$ cat config.mk
export PLATFORM = ihp-sg13g2
export DESIGN_NAME = ps2_byte_receiver
export DESIGN_NICKNAME = d
export VERILOG_FILES = /design/src/rtl/ps2_byte_receiver.sv
export SDC_FILE = /design/constraint.sdc
export NUM_CORES = 1
export LEC_CHECK = 0
export BUFFER_PORTS_ARGS = -buffer_cell sg13g2_buf_2
export CAP_MARGIN = 20
export CORE_MARGIN = 20
export CORE_UTILIZATION = 53
export DETAILED_ROUTE_END_ITERATION = 8
export GPL_ROUTABILITY_DRIVEN = 0
export PLACE_DENSITY = 0.77
export SKIP_LAST_GASP = 1
export SYNTH_ARGS = -nofsm -noshare
export SYNTH_HDL_FRONTEND = slang
export SYNTH_SLANG_ARGS = --single-unit
$ cat constraint.sdc
create_clock -name clock -period 1.4 [get_ports clock]
set_input_delay 0.28 -clock clock [delete_from_list [all_inputs] [get_ports clock]]
set_output_delay 0.28 -clock clock [all_outputs]
set_load 0.005 [all_outputs]
$ cat src/rtl/ps2_byte_receiver.sv
// Receive-only PS/2 device-to-host byte receiver with ps2_clk glitch filter and frame timeout.
// Optional feature macro: PS2_PARITY_CHECK_EN (odd-parity checking; parity_error tied low otherwise).
module ps2_byte_receiver #(
  parameter int unsigned FILTER_LEN     = 8,
  parameter int unsigned TIMEOUT_CYCLES = 50000
) (
  input  logic       clock,
  input  logic       reset_signal,
  input  logic       ps2_clk,
  input  logic       ps2_data,
  output logic [7:0] data_out,
  output logic       data_valid,
  output logic       parity_error,
  output logic       frame_error,
  output logic       busy
);

  localparam logic [0:0]  ST_IDLE    = 1'b0;
  localparam logic [0:0]  ST_RECEIVE = 1'b1;
  localparam logic [7:0]  FILT_LAST  = 8'(FILTER_LEN - 1);
  localparam logic [15:0] TMO_LAST   = 16'(TIMEOUT_CYCLES - 1);

`ifdef PS2_PARITY_CHECK_EN
  function automatic logic odd_parity_ok(input logic [7:0] data, input logic par);
    odd_parity_ok = ^{data, par};
  endfunction
`endif

  logic        clk_meta_q, clk_sync_q;
  logic        dat_meta_q, dat_sync_q;
  logic        filt_q, filt_d;
  logic [7:0]  filt_cnt_q, filt_cnt_d;
  logic        filt_dly_q;
  logic        fall_s, fall_q;

  logic [0:0]  state_q, state_d;
  logic [3:0]  bit_cnt_q, bit_cnt_d;
  logic [15:0] tmo_q, tmo_d;
  logic [7:0]  shift_q, shift_d;
  logic [7:0]  data_q, data_d;
  logic        dv_q, dv_d;
  logic        pe_q, pe_d;
  logic        fe_q, fe_d;
  logic        busy_q, busy_d;
`ifdef PS2_PARITY_CHECK_EN
  logic        parity_q, parity_d;
`endif

  // Two-flop synchronizers for both raw PS/2 lines; idle level is high.
  always_ff @(posedge clock or posedge reset_signal) begin
    if (reset_signal) begin
      clk_meta_q <= 1'b1;
      clk_sync_q <= 1'b1;
      dat_meta_q <= 1'b1;
      dat_sync_q <= 1'b1;
    end else begin
      clk_meta_q <= ps2_clk;
      clk_sync_q <= clk_meta_q;
      dat_meta_q <= ps2_data;
      dat_sync_q <= dat_meta_q;
    end
  end

  // Filtered level only follows the input after FILTER_LEN consecutive differing cycles.
  always_comb begin
    filt_d     = filt_q;
    filt_cnt_d = 8'd0;
    if (clk_sync_q != filt_q) begin
      if (filt_cnt_q == FILT_LAST) begin
        filt_d     = clk_sync_q;
        filt_cnt_d = 8'd0;
      end else begin
        filt_cnt_d = filt_cnt_q + 8'd1;
      end
    end else begin
      filt_cnt_d = 8'd0;
    end
  end

  assign fall_s = filt_dly_q & ~filt_q;

  // Filter state and the registered falling-edge flag.
  always_ff @(posedge clock or posedge reset_signal) begin
    if (reset_signal) begin
      filt_q     <= 1'b1;
      filt_cnt_q <= 8'd0;
      filt_dly_q <= 1'b1;
      fall_q     <= 1'b0;
    end else begin
      filt_q     <= filt_d;
      filt_cnt_q <= filt_cnt_d;
      filt_dly_q <= filt_q;
      fall_q     <= fall_s;
    end
  end

  // Frame FSM: start detection, bit shifting, end-of-frame checks, timeout abort.
  always_comb begin
    state_d   = state_q;
    bit_cnt_d = bit_cnt_q;
    tmo_d     = tmo_q;
    shift_d   = shift_q;
    data_d    = data_q;
    dv_d      = 1'b0;
    pe_d      = 1'b0;
    fe_d      = 1'b0;
`ifdef PS2_PARITY_CHECK_EN
    parity_d  = parity_q;
`endif
    case (state_q)
      ST_IDLE: begin
        tmo_d = 16'd0;
        if (fall_q && !dat_sync_q) begin
          state_d   = ST_RECEIVE;
          bit_cnt_d = 4'd1;
          shift_d   = 8'h00;
`ifdef PS2_PARITY_CHECK_EN
          parity_d  = 1'b0;
`endif
        end else begin
          state_d = ST_IDLE;
        end
      end
      ST_RECEIVE: begin
        // A falling edge wins over a simultaneous timeout.
        if (fall_q) begin
          tmo_d     = 16'd0;
          bit_cnt_d = bit_cnt_q + 4'd1;
          if (bit_cnt_q <= 4'd8) begin
            shift_d = {dat_sync_q, shift_q[7:1]};
          end else if (bit_cnt_q == 4'd9) begin
`ifdef PS2_PARITY_CHECK_EN
            parity_d = dat_sync_q;
`endif
          end else begin
            state_d   = ST_IDLE;
            bit_cnt_d = 4'd0;
            if (!dat_sync_q) begin
              fe_d = 1'b1;
            end
`ifdef PS2_PARITY_CHECK_EN
            else if (!odd_parity_ok(shift_q, parity_q)) begin
              pe_d = 1'b1;
            end
`endif
            else begin
              dv_d   = 1'b1;
              data_d = shift_q;
            end
          end
        end else if (tmo_q == TMO_LAST) begin
          fe_d      = 1'b1;
          state_d   = ST_IDLE;
          tmo_d     = 16'd0;
          bit_cnt_d = 4'd0;
        end else begin
          tmo_d = tmo_q + 16'd1;
        end
      end
      default: begin
        state_d   = ST_IDLE;
        bit_cnt_d = 4'd0;
        tmo_d     = 16'd0;
      end
    endcase
    busy_d = (state_d == ST_RECEIVE);
  end

  // FSM and output registers.
  always_ff @(posedge clock or posedge reset_signal) begin
    if (reset_signal) begin
      state_q   <= ST_IDLE;
      bit_cnt_q <= 4'd0;
      tmo_q     <= 16'd0;
      shift_q   <= 8'h00;
      data_q    <= 8'h00;
      dv_q      <= 1'b0;
      pe_q      <= 1'b0;
      fe_q      <= 1'b0;
      busy_q    <= 1'b0;
`ifdef PS2_PARITY_CHECK_EN
      parity_q  <= 1'b0;
`endif
    end else begin
      state_q   <= state_d;
      bit_cnt_q <= bit_cnt_d;
      tmo_q     <= tmo_d;
      shift_q   <= shift_d;
      data_q    <= data_d;
      dv_q      <= dv_d;
      pe_q      <= pe_d;
      fe_q      <= fe_d;
      busy_q    <= busy_d;
`ifdef PS2_PARITY_CHECK_EN
      parity_q  <= parity_d;
`endif
    end
  end

  assign data_out     = data_q;
  assign data_valid   = dv_q;
  assign parity_error = pe_q;
  assign frame_error  = fe_q;
  assign busy         = busy_q;

endmodule

* Word-level counts from Yosys, hierarchy flattened
Index checks and enable logic that the tools add are counted.
** Operators by class
- Add/subtract/negate cells :: 3
- Bitwise gates (word level) :: 5
- Mux-type cells :: 32
- Reduce and logical (&&, ||, !) cells :: 6
- Eq/ne operators :: 8
- Magnitude comparators :: 1
** Operators by type and width (count)
- 2-to-1 mux 8 bit :: 5
- 2-to-1 mux 16 bit :: 2
- case mux 16 bit (2 select lines) :: 1
- 2-to-1 mux 4 bit :: 5
- adder 16 x 1 -> 16 bit, second input constant :: 1
- equality test 16 bit, second input constant :: 1
- 2-to-1 mux 1 bit :: 16
- case mux 8 bit (2 select lines) :: 1
- adder 8 x 1 -> 8 bit, second input constant :: 1
- equality test 8 x 3 -> 1 bit, second input constant :: 1
- case mux 4 bit (2 select lines) :: 1
- AND reduction 5 bit :: 1
- adder 4 x 1 -> 4 bit, second input constant :: 1
- equality test 4 bit, second input constant :: 1
- less-or-equal comparator 4 bit, second input constant :: 1
- inequality test 2 bit, second input constant :: 2
- NOT 1 bit :: 4
- AND reduction 2 bit :: 2
- inequality test 3 x 2 -> 1 bit, second input constant :: 1
- AND reduction 3 bit :: 1
- inequality test 2 x 1 -> 1 bit, second input constant :: 1
- case mux 1 bit (2 select lines) :: 1
- AND 1 bit :: 1
- logical AND 1 bit :: 1
- other kinds (2) :: 2
** Storage, ports and cells
- Flip-flop bits (word level) :: 54
- Word-level logic and storage cells :: 70
- Bits of input ports :: 4
- Output and inout port bits :: 12

* Depth between registers and ports, before layout
Gate-level depths: netlist of the first run.
- Word-level depth :: 5
- Depth in mapped cells :: 5

* Least setup slack after synthesis of the first run
Ideal clock, no wire load.
- Kind :: register to register
- Start point :: reg tmo_q[0]
- End point :: reg tmo_q[14]
- Required time :: 1.272 ns
- Library setup time :: 0.128 ns
- Period minus slack after synthesis :: 1.063 ns
- Setup slack :: 0.337 ns
- Data arrival time :: 0.935 ns
- Buffers on the path :: 1
- Stages on the path, launching flop included :: 6
- Cells stage by stage :: dfrbpq_1 > nand4_1 > buf_4 > or4_1 > o21ai_1 > nor2_1
** Between the ends
- Cells in the longest elaborated chain, start to end :: 4
- Elaborated cells on any way between the ends :: 5
** Ends and longest elaborated chain
- start: declaration :: RTL line 38 : logic [15:0] tmo_q, tmo_d;
- start signal: assignment :: RTL line 187 : tmo_q <= tmo_d;
- adder 16 x 1 -> 16 bit / equality test 16 bit (equally long branches) :: RTL line 157, 151
- 2-to-1 mux 16 bit * :: RTL line 151 : end else if (tmo_q == TMO_LAST) begin
- 2-to-1 mux 16 bit * :: RTL line 126 : if (fall_q) begin
- case mux 16 bit (2 select lines) * :: RTL line 110 : case (state_q)
- named net tmo_d[14] :: RTL line 38
Mark *: on every way through the listed nets, which the timed path passes. The rest lies on a longest branch.
A chain may end at the register's enable or synchronous reset.

* Worst setup path in the final report of the first run
- Start point :: reg tmo_q[4]
- End point :: reg tmo_q[11]
Same word-level chain as after synthesis.

==> flow_summary.yaml, run 1 <==
cts:
  insertion_delay_ps: 230
  cts_buffer_depth: 2
  cts_tree: "done"
  htree_num_levels: 3
  clk_pin_slew_worst_paths_ps: 50
  cts_hold_buffers: 0
  cts_setup_buffers: 0
  cts.sinks: 54
  clock_tree.root_cell: "buf_4"
  cts_buffers: 9
  cts_resized: 0
pwr:
  power.share.clock: 0.153
  powerDensity_nw_per_um2: 752
  p_comb_frac: 0.143
  vdd_ir_drop_max_uv: 6750
  sw_frac_of_total: 0.218
  power.leakage_uw: 0.215
  seq_power_share: 0.704
  p_total_uw: 3550
  switchingPower_uw: 775
  p_int_uw: 2780
synthesis:
  synth_cells: 233
  yosys.area.top_type: "dfrbpq_1"
  ys_top_cells_by_area: "dfrbpq_1, nor2_1, xnor2_1"
  ys_ff_latch: 54
  yosys_warnings: 1
  ys_seq_area_frac: 0.601
  synth_top_area_share: 0.601
  ys_types: 27
  syn_nets: 237
  syn-cell-area_um2: 4400
  syn_area_per_cell_um2: 18.9
die:
  die_area_um2: 17200
  io_pins: 16
  taps: 0
  die_height_um: 131
  rows: 23
  fp.coreArea_um2: 7890
  start_util: 0.558
  die_x_um: 131
run:
  drv_cap: 0
drt:
  vias_per_cell: 6.08
  drtPass1Iterations: 4
  drt-initial-drc-count: 74
  drt_drc_violations_left: 0
  detail_route.wl_per_cell_um: 22.0
  vias: 1616
  drt.antenna.violating_nets: 0
  totalWireLength_um: 5850
sta:
  worst_pin_slew_ps: 374
  maxSlewHeadroom: 0.851
  hold_viol: 0
  fmax_ghz: 0.831
  setup_viol: 0
  rsz0062_at_grt: "false"
  fanout_violations: 0
  fin_crit_ps: 1200
  fin_crit_sh: 0.860
  tns_ps: 0
  skew_ps: 5.46
  drv_slew: 0
layout:
  drive_gt1_frac: 0.0977
  layout.nets: 270
  final_cell_mix: "dfrbpq_1, nor2_1, inv_1, o21ai_1, buf_2"
  layout_commonest_cell: "dfrbpq_1"
  antenna_cells: 0
  area_growth_pct: 7.30
grt:
  use_metal4: 0.000545
  grt_max_degree: 9
  use_metal2: 0.126
  use_metal3: 0.0786
  grt_first_pass_wirelength_um: 9800
  grt_pass1_vias: 1692
  grt.overflow.total: 0
  antenna_found_initial: 0
  grt_usage: 0.0498
  grt-busiest-layer: "Metal2"
hold_path:
  hold_class: "input port to register"
worst_setup_path:
  end_kind: "register"
  cp_max_fo: 7
  arrival_ps: 1320
  critPathLaunchType: "register"
  critPathRequiredTime_ps: 1510
  path_class: "register to register"
placed_design:
  post-dp-hpwl_um: 4390
  io_buffers: 14
status:
  outcome: "finished, final reports clean"
[cell type report]
class | instances | area, um2
Multi-Input combinational cell | 152 | 1580
Clock buffer | 9 | 131
Tie cell | 1 | 7.26
Timing Repair Buffer | 30 | 247
Inverter | 18 | 99.8
Sequential cell | 54 | 2650
Fill cell | 419 | 3160
Clock inverter | 2 | 10.9
[through the flow]
step / util / instance area (um2) / hold WS, ps / std cells / setup slack (ps)
2_1_floorplan: - / 4400 / 184 / 233 / 337
3_3_place_gp: 0.581 / 4580 / 185 / 255 / 235
3_5_place_dp: 0.581 / 4580 / 188 / 255 / 209
4_1_cts: 0.599 / 4720 / 136 / 266 / 196
5_1_grt: 0.599 / 4720 / 124 / 266 / 71.8
6_report: 0.599 / 4720 / 145 / 266 / 197
[synth_stat cells]
master and n:
mux2_1 10, buf_2 2, nor2_1 32, buf_4 1, a21oi_1 5, nand2_1 13
nand3_1 5, o21ai_1 17, buf_1 5, inv_1 18, a21o_1 1, xnor2_1 13
nor4_1 5, nand2b_1 2, xor2_1 10, nor3_1 11, or2_1 3, dfrbpq_1 54
and3_1 1, and2_1 2, nand4_1 13, nor2b_1 2, and4_1 2, a22oi_1 2
or4_1 2, tielo 1, or3_1 1
[state kept, by name, summed over array words and instances (netlist names), 4 cells and up]
| name | count |
|---|---|
| tmo_q | 16 |
| data_out | 8 |
| filt_cnt_q | 8 |
| shift_q | 8 |
| bit_cnt_q | 4 |
[routing by layer]
metal | vias to the layer above | wire (um)
Metal5 | - | 0
Metal4 | 0 | 67
Metal3 | 14 | 2580
Metal2 | 703 | 3190
Metal1 | 899 | -
[cells by family (layout without fill, tap and decap cells)]
| group | after synthesis | in the layout | synth area share |
|---|---|---|---|
| other | 1 | 1 | 0.00165 |
| xor gates and xnor gates | 23 | 23 | 0.0758 |
| and+or+nand+nor | 94 | 94 | 0.189 |
| muxes | 10 | 10 | 0.0412 |
| DFF | 54 | 54 | 0.601 |
| AOI/OAI and AO/OA | 25 | 25 | 0.0532 |
| buffers and inverters | 26 | 59 | 0.0379 |
[power groups by stage]
stage / sequential [uW] / combinational (uW) / clock (uW)
finish: 2500 / 507 / 545
global route: 2520 / 579 / 609
CTS: 2500 / 508 / 563
detailed placement: 2530 / 505 / 0
global placement: 2510 / 497 / 0
floorplan: 2470 / 399 / 0
[final timing paths]
check	start	endpoint	slack [ps]	cells past startpoint
min in group asynchronous	reset_signal	bit_cnt_q[0]$_DFFE_PP0P_	290	2
min	ps2_clk	clk_meta_q$_DFF_PP1_	150	2
max reg2reg	tmo_q[4]$_DFF_PP0_	tmo_q[11]$_DFF_PP0_	200	4
max	tmo_q[4]$_DFF_PP0_	tmo_q[11]$_DFF_PP0_	200	4
max in group asynchronous	reset_signal	tmo_q[13]$_DFF_PP0_	690	4
min reg2reg	dat_meta_q$_DFF_PP1_	dat_sync_q$_DFF_PP1_	200	0
[critical path, cell delays in order (launching register included)]
cell      delay [ps]
dfrbpq_1         250
nand4_1          350
nor3_1           240
nand2_1          100
mux2_1           140
(Power assumes the default switching activity.)
==> run 2: changes to the inputs <==
Settings changed: CORE_MARGIN 20 to not set, SETUP_SLACK_MARGIN set to 0.02.
==> run 2 against run 1 <==
Sequential power about the same. Critical endpoint unchanged. Global-route usage rose by 0.44 points. Setup slack better by 21 ps. Critical path depth unchanged. Maximum frequency increased by 1.8%. Critical path type unchanged. Cell area increased by 0.12%.
==> flow_summary.yaml, run 2 (synthesized netlist as in run 1, its figures left out) <==
drt:
  drt-initial-drc-count: 70
  drtPass1Iterations: 4
  drt.antenna.violating_nets: 0
  totalWireLength_um: 5700
  metal4_wirelength_um: 149
  vias: 1655
  vias_per_cell: 6.20
  drt_drc_violations_left: 0
  wirelength_metal2_um: 3070
  detail_route.wl_per_cell_um: 21.4
  metal3_length_um: 2480
pwr:
  power.leakage_uw: 0.219
  p_total_uw: 3550
  powerDensity_nw_per_um2: 751
  vdd_ir_drop_max_uv: 5160
grt:
  grt_max_degree: 9
  grt_first_pass_wirelength_um: 9590
  grt_pass1_vias: 1713
  grt_usage: 0.0542
  antenna_found_initial: 0
  grt.overflow.total: 0
die:
  fp.coreArea_um2: 7890
  taps: 0
  io_pins: 16
  start_util: 0.558
  rows: 23
  die_x_um: 126
  die_area_um2: 15900
  die_height_um: 126
cts:
  htree_num_levels: 3
  cts_buffer_depth: 2
  cts.sinks: 54
  clock_tree.root_cell: "buf_4"
  cts_tree: "done"
  cts_resized: 0
  cts_buffers: 9
  cts_hold_buffers: 0
  cts_setup_buffers: 0
  insertion_delay_ps: 230
  clk_pin_slew_worst_paths_ps: 50
sta:
  rsz0062_at_grt: "false"
  fin_crit_ps: 1180
  fanout_violations: 0
  maxSlewHeadroom: 0.867
  skew_ps: 5.98
  drv_slew: 0
  fin_crit_sh: 0.845
  hold_viol: 0
  worst_pin_slew_ps: 332
  tns_ps: 0
  setup_slack_ps: 218
  setup_viol: 0
  fmax_ghz: 0.846
placed_design:
  io_buffers: 14
  place_inst: 256
  place_ws_ps: 209
  post-dp-hpwl_um: 4210
status:
  outcome: "finished, final reports clean"
hold_path:
  min_to: "clk_meta_q$_DFF_PP1_"
  min_path_cells: 2
  min_from: "ps2_clk"
  hold_class: "input port to register"
worst_setup_path:
  r2r-end: "tmo_q[11]$_DFF_PP0_"
  r2r-start: "tmo_q[5]$_DFF_PP0_"
  reg2reg_slack_ps: 220
  end_kind: "register"
  crit_family: "simple AND/OR/NAND/NOR gates"
  path_buf_inv: 0
  critPathRequiredTime_ps: 1520
  arrival_ps: 1300
  critPathLaunchType: "register"
  r2r_cells: 4
  cp_max_fo: 7
  max_stage_delay_ps: 320
  path_class: "register to register"
  crit_chain: "nand4_1 -> nor3_1 -> nand2_1 -> mux2_1"
  cpMaxStageDelayCell: "nand4_1"
layout:
  layout.nets: 271
  final_cell_mix: "dfrbpq_1, nor2_1, inv_1, o21ai_1, buf_1"
  layout_commonest_cell: "dfrbpq_1"
  antenna_cells: 0
  fin_cells: 267
  drive_gt1_frac: 0.0936
  area_growth_pct: 7.42
  finish.utilization: 0.599
  largest_register_ffs: 16
  top_register: "tmo_q"
run:
  drv_cap: 0
==> run 2: cell types whose count changed in the layout (fill, tap and decap cells not counted) <==
cell | before | now
buf_1 | 14 | 16
buf_2 | 16 | 15
==> run 2: final cells by class <==
type | count | area [um2]
flip-flops and latches | 54 | 2650
repair buffers | 31 | 252
fillers | 401 | 3160
multi-input cells | 152 | 1580
clock inverters | 2 | 10.9
clock buffers | 9 | 131
inverters | 18 | 99.8
tie cells | 1 | 7.26
==> run 2: layer usage <==
layer,global-route usage,share of wire,vias to the layer above
Metal2,0.140,0.54,732
Metal3,0.0836,0.44,24
Metal1,-,-,899
Metal5,0,0,-
Metal4,0,0.026,0
==> run 2: worst max-delay path by stage <==
stage | end | slack (ps) | from | cells after the start
detailed placement | tmo_q[11]$_DFF_PP0_ | 210 | tmo_q[5]$_DFF_PP0_ | 4
global placement | tmo_q[11]$_DFF_PP0_ | 300 | tmo_q[6]$_DFF_PP0_ | 4
global route | tmo_q[11]$_DFF_PP0_ | 90 | tmo_q[5]$_DFF_PP0_ | 4
finish | tmo_q[11]$_DFF_PP0_ | 220 | tmo_q[5]$_DFF_PP0_ | 4
CTS | tmo_q[11]$_DFF_PP0_ | 200 | tmo_q[5]$_DFF_PP0_ | 4
floorplan | tmo_q[14]$_DFF_PP0_ | 340 | tmo_q[0]$_DFF_PP0_ | 5
==> run 2: metrics by stage <==
stage,cell area [um2],hold WS (ps)
detailed placement,4590,185
floorplan,4400,184
global placement,4590,184
finish,4730,152
global route,4730,123
CTS,4730,141
==> run 2: worst register-to-register path, delay by kind of cell, from the launching register on <==
kind             cells  stage delay, ps
muxes                1             140
and+or+nand+nor      3             700
DFF                  1             240
==> run 2: power by group <==
group | switching (uW) | total, uW | internal [uW]
clock network | 303 | 545 | 241
logic | 326 | 511 | 185
registers | 144 | 2500 | 2350
total | 774 | 3550 | 2780
==> run 3: changes to the inputs <==
Clock period 1.4 ns to 1 ns, I/O delays scaled along.
==> run 3 against run 2 <==
Cell area increased by 9.4%. Hold slack got worse by 83 ps. Cell count grew 13%. Maximum frequency rose by 20%. Power rose by 49%. Sequential share of layout area shrank 4.7 points. Global-route usage increased by 0.15 points. Non-clock buffer count rose by 29. Wire length up 8.9%. Count of clock-buffer cells in the layout increased by 5. Flip-flop and latch count unchanged. Critical path type unchanged. Critical endpoint is now bit_cnt_q[2]$_DFFE_PP0P_. Largest power group unchanged. Highest routed layer unchanged.
==> flow_summary.yaml, run 3 (synthesized netlist as in run 1, its figures left out) <==
cts:
  cts_tree: "done"
  cts_buffers: 9
  htree_num_levels: 3
  clk_pin_slew_worst_paths_ps: 50
  insertion_delay_ps: 240
  cts_hold_buffers: 0
  clock_tree.root_cell: "buf_4"
  cts_buffer_depth: 2
  cts.sinks: 54
sta:
  rsz0062_at_grt: "true"
  drv_slew: 0
  fanout_violations: 0
  maxSlewHeadroom: 0.875
  fmax_ghz: 1.01
  hold_viol: 0
  fin_crit_ps: 989
  fin_crit_sh: 0.989
  worst_pin_slew_ps: 313
  setup_viol: 0
  skew_ps: 6.44
grt:
  grt_first_pass_wirelength_um: 10000
  grt.overflow.total: 0
  grt_max_degree: 9
  grt_pass1_vias: 1789
  antenna_found_initial: 0
  grt_usage: 0.0557
layout:
  layout_commonest_cell: "dfrbpq_1"
  largest_register_ffs: 16
  final_cell_mix: "dfrbpq_1, buf_1, nor2_1, buf_2, inv_1"
  area_growth_pct: 17.6
  fin_cells: 301
  finish.utilization: 0.656
  antenna_cells: 0
  layout.nets: 300
  top_register: "tmo_q"
  design_area_um2: 5170
  drive_gt1_frac: 0.199
drt:
  drt_drc_violations_left: 0
  totalWireLength_um: 6210
  vias: 1748
  drt.antenna.violating_nets: 0
  detail_route.wl_per_cell_um: 20.6
  drt-initial-drc-count: 128
  vias_per_cell: 5.81
  drtPass1Iterations: 4
pwr:
  powerDensity_nw_per_um2: 1020
  power.leakage_uw: 0.195
  p_total_uw: 5270
  vdd_ir_drop_max_uv: 4980
hold_path:
  hold_class: "input port to register"
worst_setup_path:
  crit_chain: "nand2_1 -> or4_1 -> o21ai_1 -> buf_2 -> o21ai_1"
  path_buf_inv: 1
  cp_max_fo: 4
  cpMostUsedCell: "o21ai_1"
  critPathRequiredTime_ps: 1120
  cpMaxStageDelayCell: "or4_1"
  end_kind: "register"
  path_class: "register to register"
  arrival_ps: 1110
  max_stage_delay_ps: 240
  crit_family: "simple AND/OR/NAND/NOR gates"
  critPathLaunchType: "register"
die:
  fp.coreArea_um2: 7890
  taps: 0
  start_util: 0.558
  rows: 23
  die_area_um2: 15900
  io_pins: 16
  die_x_um: 126
  die_height_um: 126
placed_design:
  place_inst: 283
  io_buffers: 14
  place_area_um2: 4860
  post-dp-hpwl_um: 4370
run:
  drv_cap: 0
status:
  outcome: "finished, final reports clean"
run 3: repair_timing:
action,4_1_cts,5_1_grt
pin swaps,0,8
setup buffers,0,2
endpoints found under the setup margin,2,35
gates resized for setup,0,21
run 3: layer usage:
metal	vias to the layer above	GRT usage	routed length, um
Metal5	-	0	0
Metal4	0	0.000599	121
Metal3	25	0.0818	2510
Metal2	763	0.149	3580
Metal1	960	-	-
run 3: path summary, 6_finish.rpt:
check / cells after the start / start / slack (ps) / to
setup reg to reg: 5 / tmo_q[9]$_DFF_PP0_ / 10 / bit_cnt_q[2]$_DFFE_PP0P_
min in group asynchronous: 2 / reset_signal / 220 / tmo_q[10]$_DFF_PP0_
setup / recovery: 5 / tmo_q[9]$_DFF_PP0_ / 10 / bit_cnt_q[2]$_DFFE_PP0P_
max in group asynchronous: 4 / reset_signal / 460 / tmo_q[3]$_DFF_PP0_
hold / removal: 2 / ps2_data / 70 / dat_meta_q$_DFF_PP1_
hold reg to reg: 0 / clk_meta_q$_DFF_PP1_ / 200 / clk_sync_q$_DFF_PP1_
run 3: report_power, final:
group	total (uW)	internal (uW)	switching (uW)
combinational	1020	401	622
clock	832	393	438
sequential	3420	3300	123
run 3: area by class of cell:
type / instances / area, um2
tie cells: 1 / 7.26
fillers: 387 / 2710
inverters: 18 / 99.8
flip-flops and latches: 54 / 2650
repair buffers: 60 / 548
clock buffers: 14 / 167
clock inverters: 2 / 10.9
multi-input cells: 152 / 1690
run 3: per-stage QoR:
| stage | TNS (ps) | worst slack [ps] | hold slack [ps] |
|---|---|---|---|
| 6_report | 0 | 11.0 | 69.2 |
| 5_1_grt | -362 | -67.3 | 43.2 |
| 4_1_cts | 0 | 7.37 | 61.4 |
| 3_5_place_dp | 0 | 26.3 | 186 |
| 3_3_place_gp | 0 | 34.7 | 184 |
| 2_1_floorplan | 0 | 22.1 | 184 |
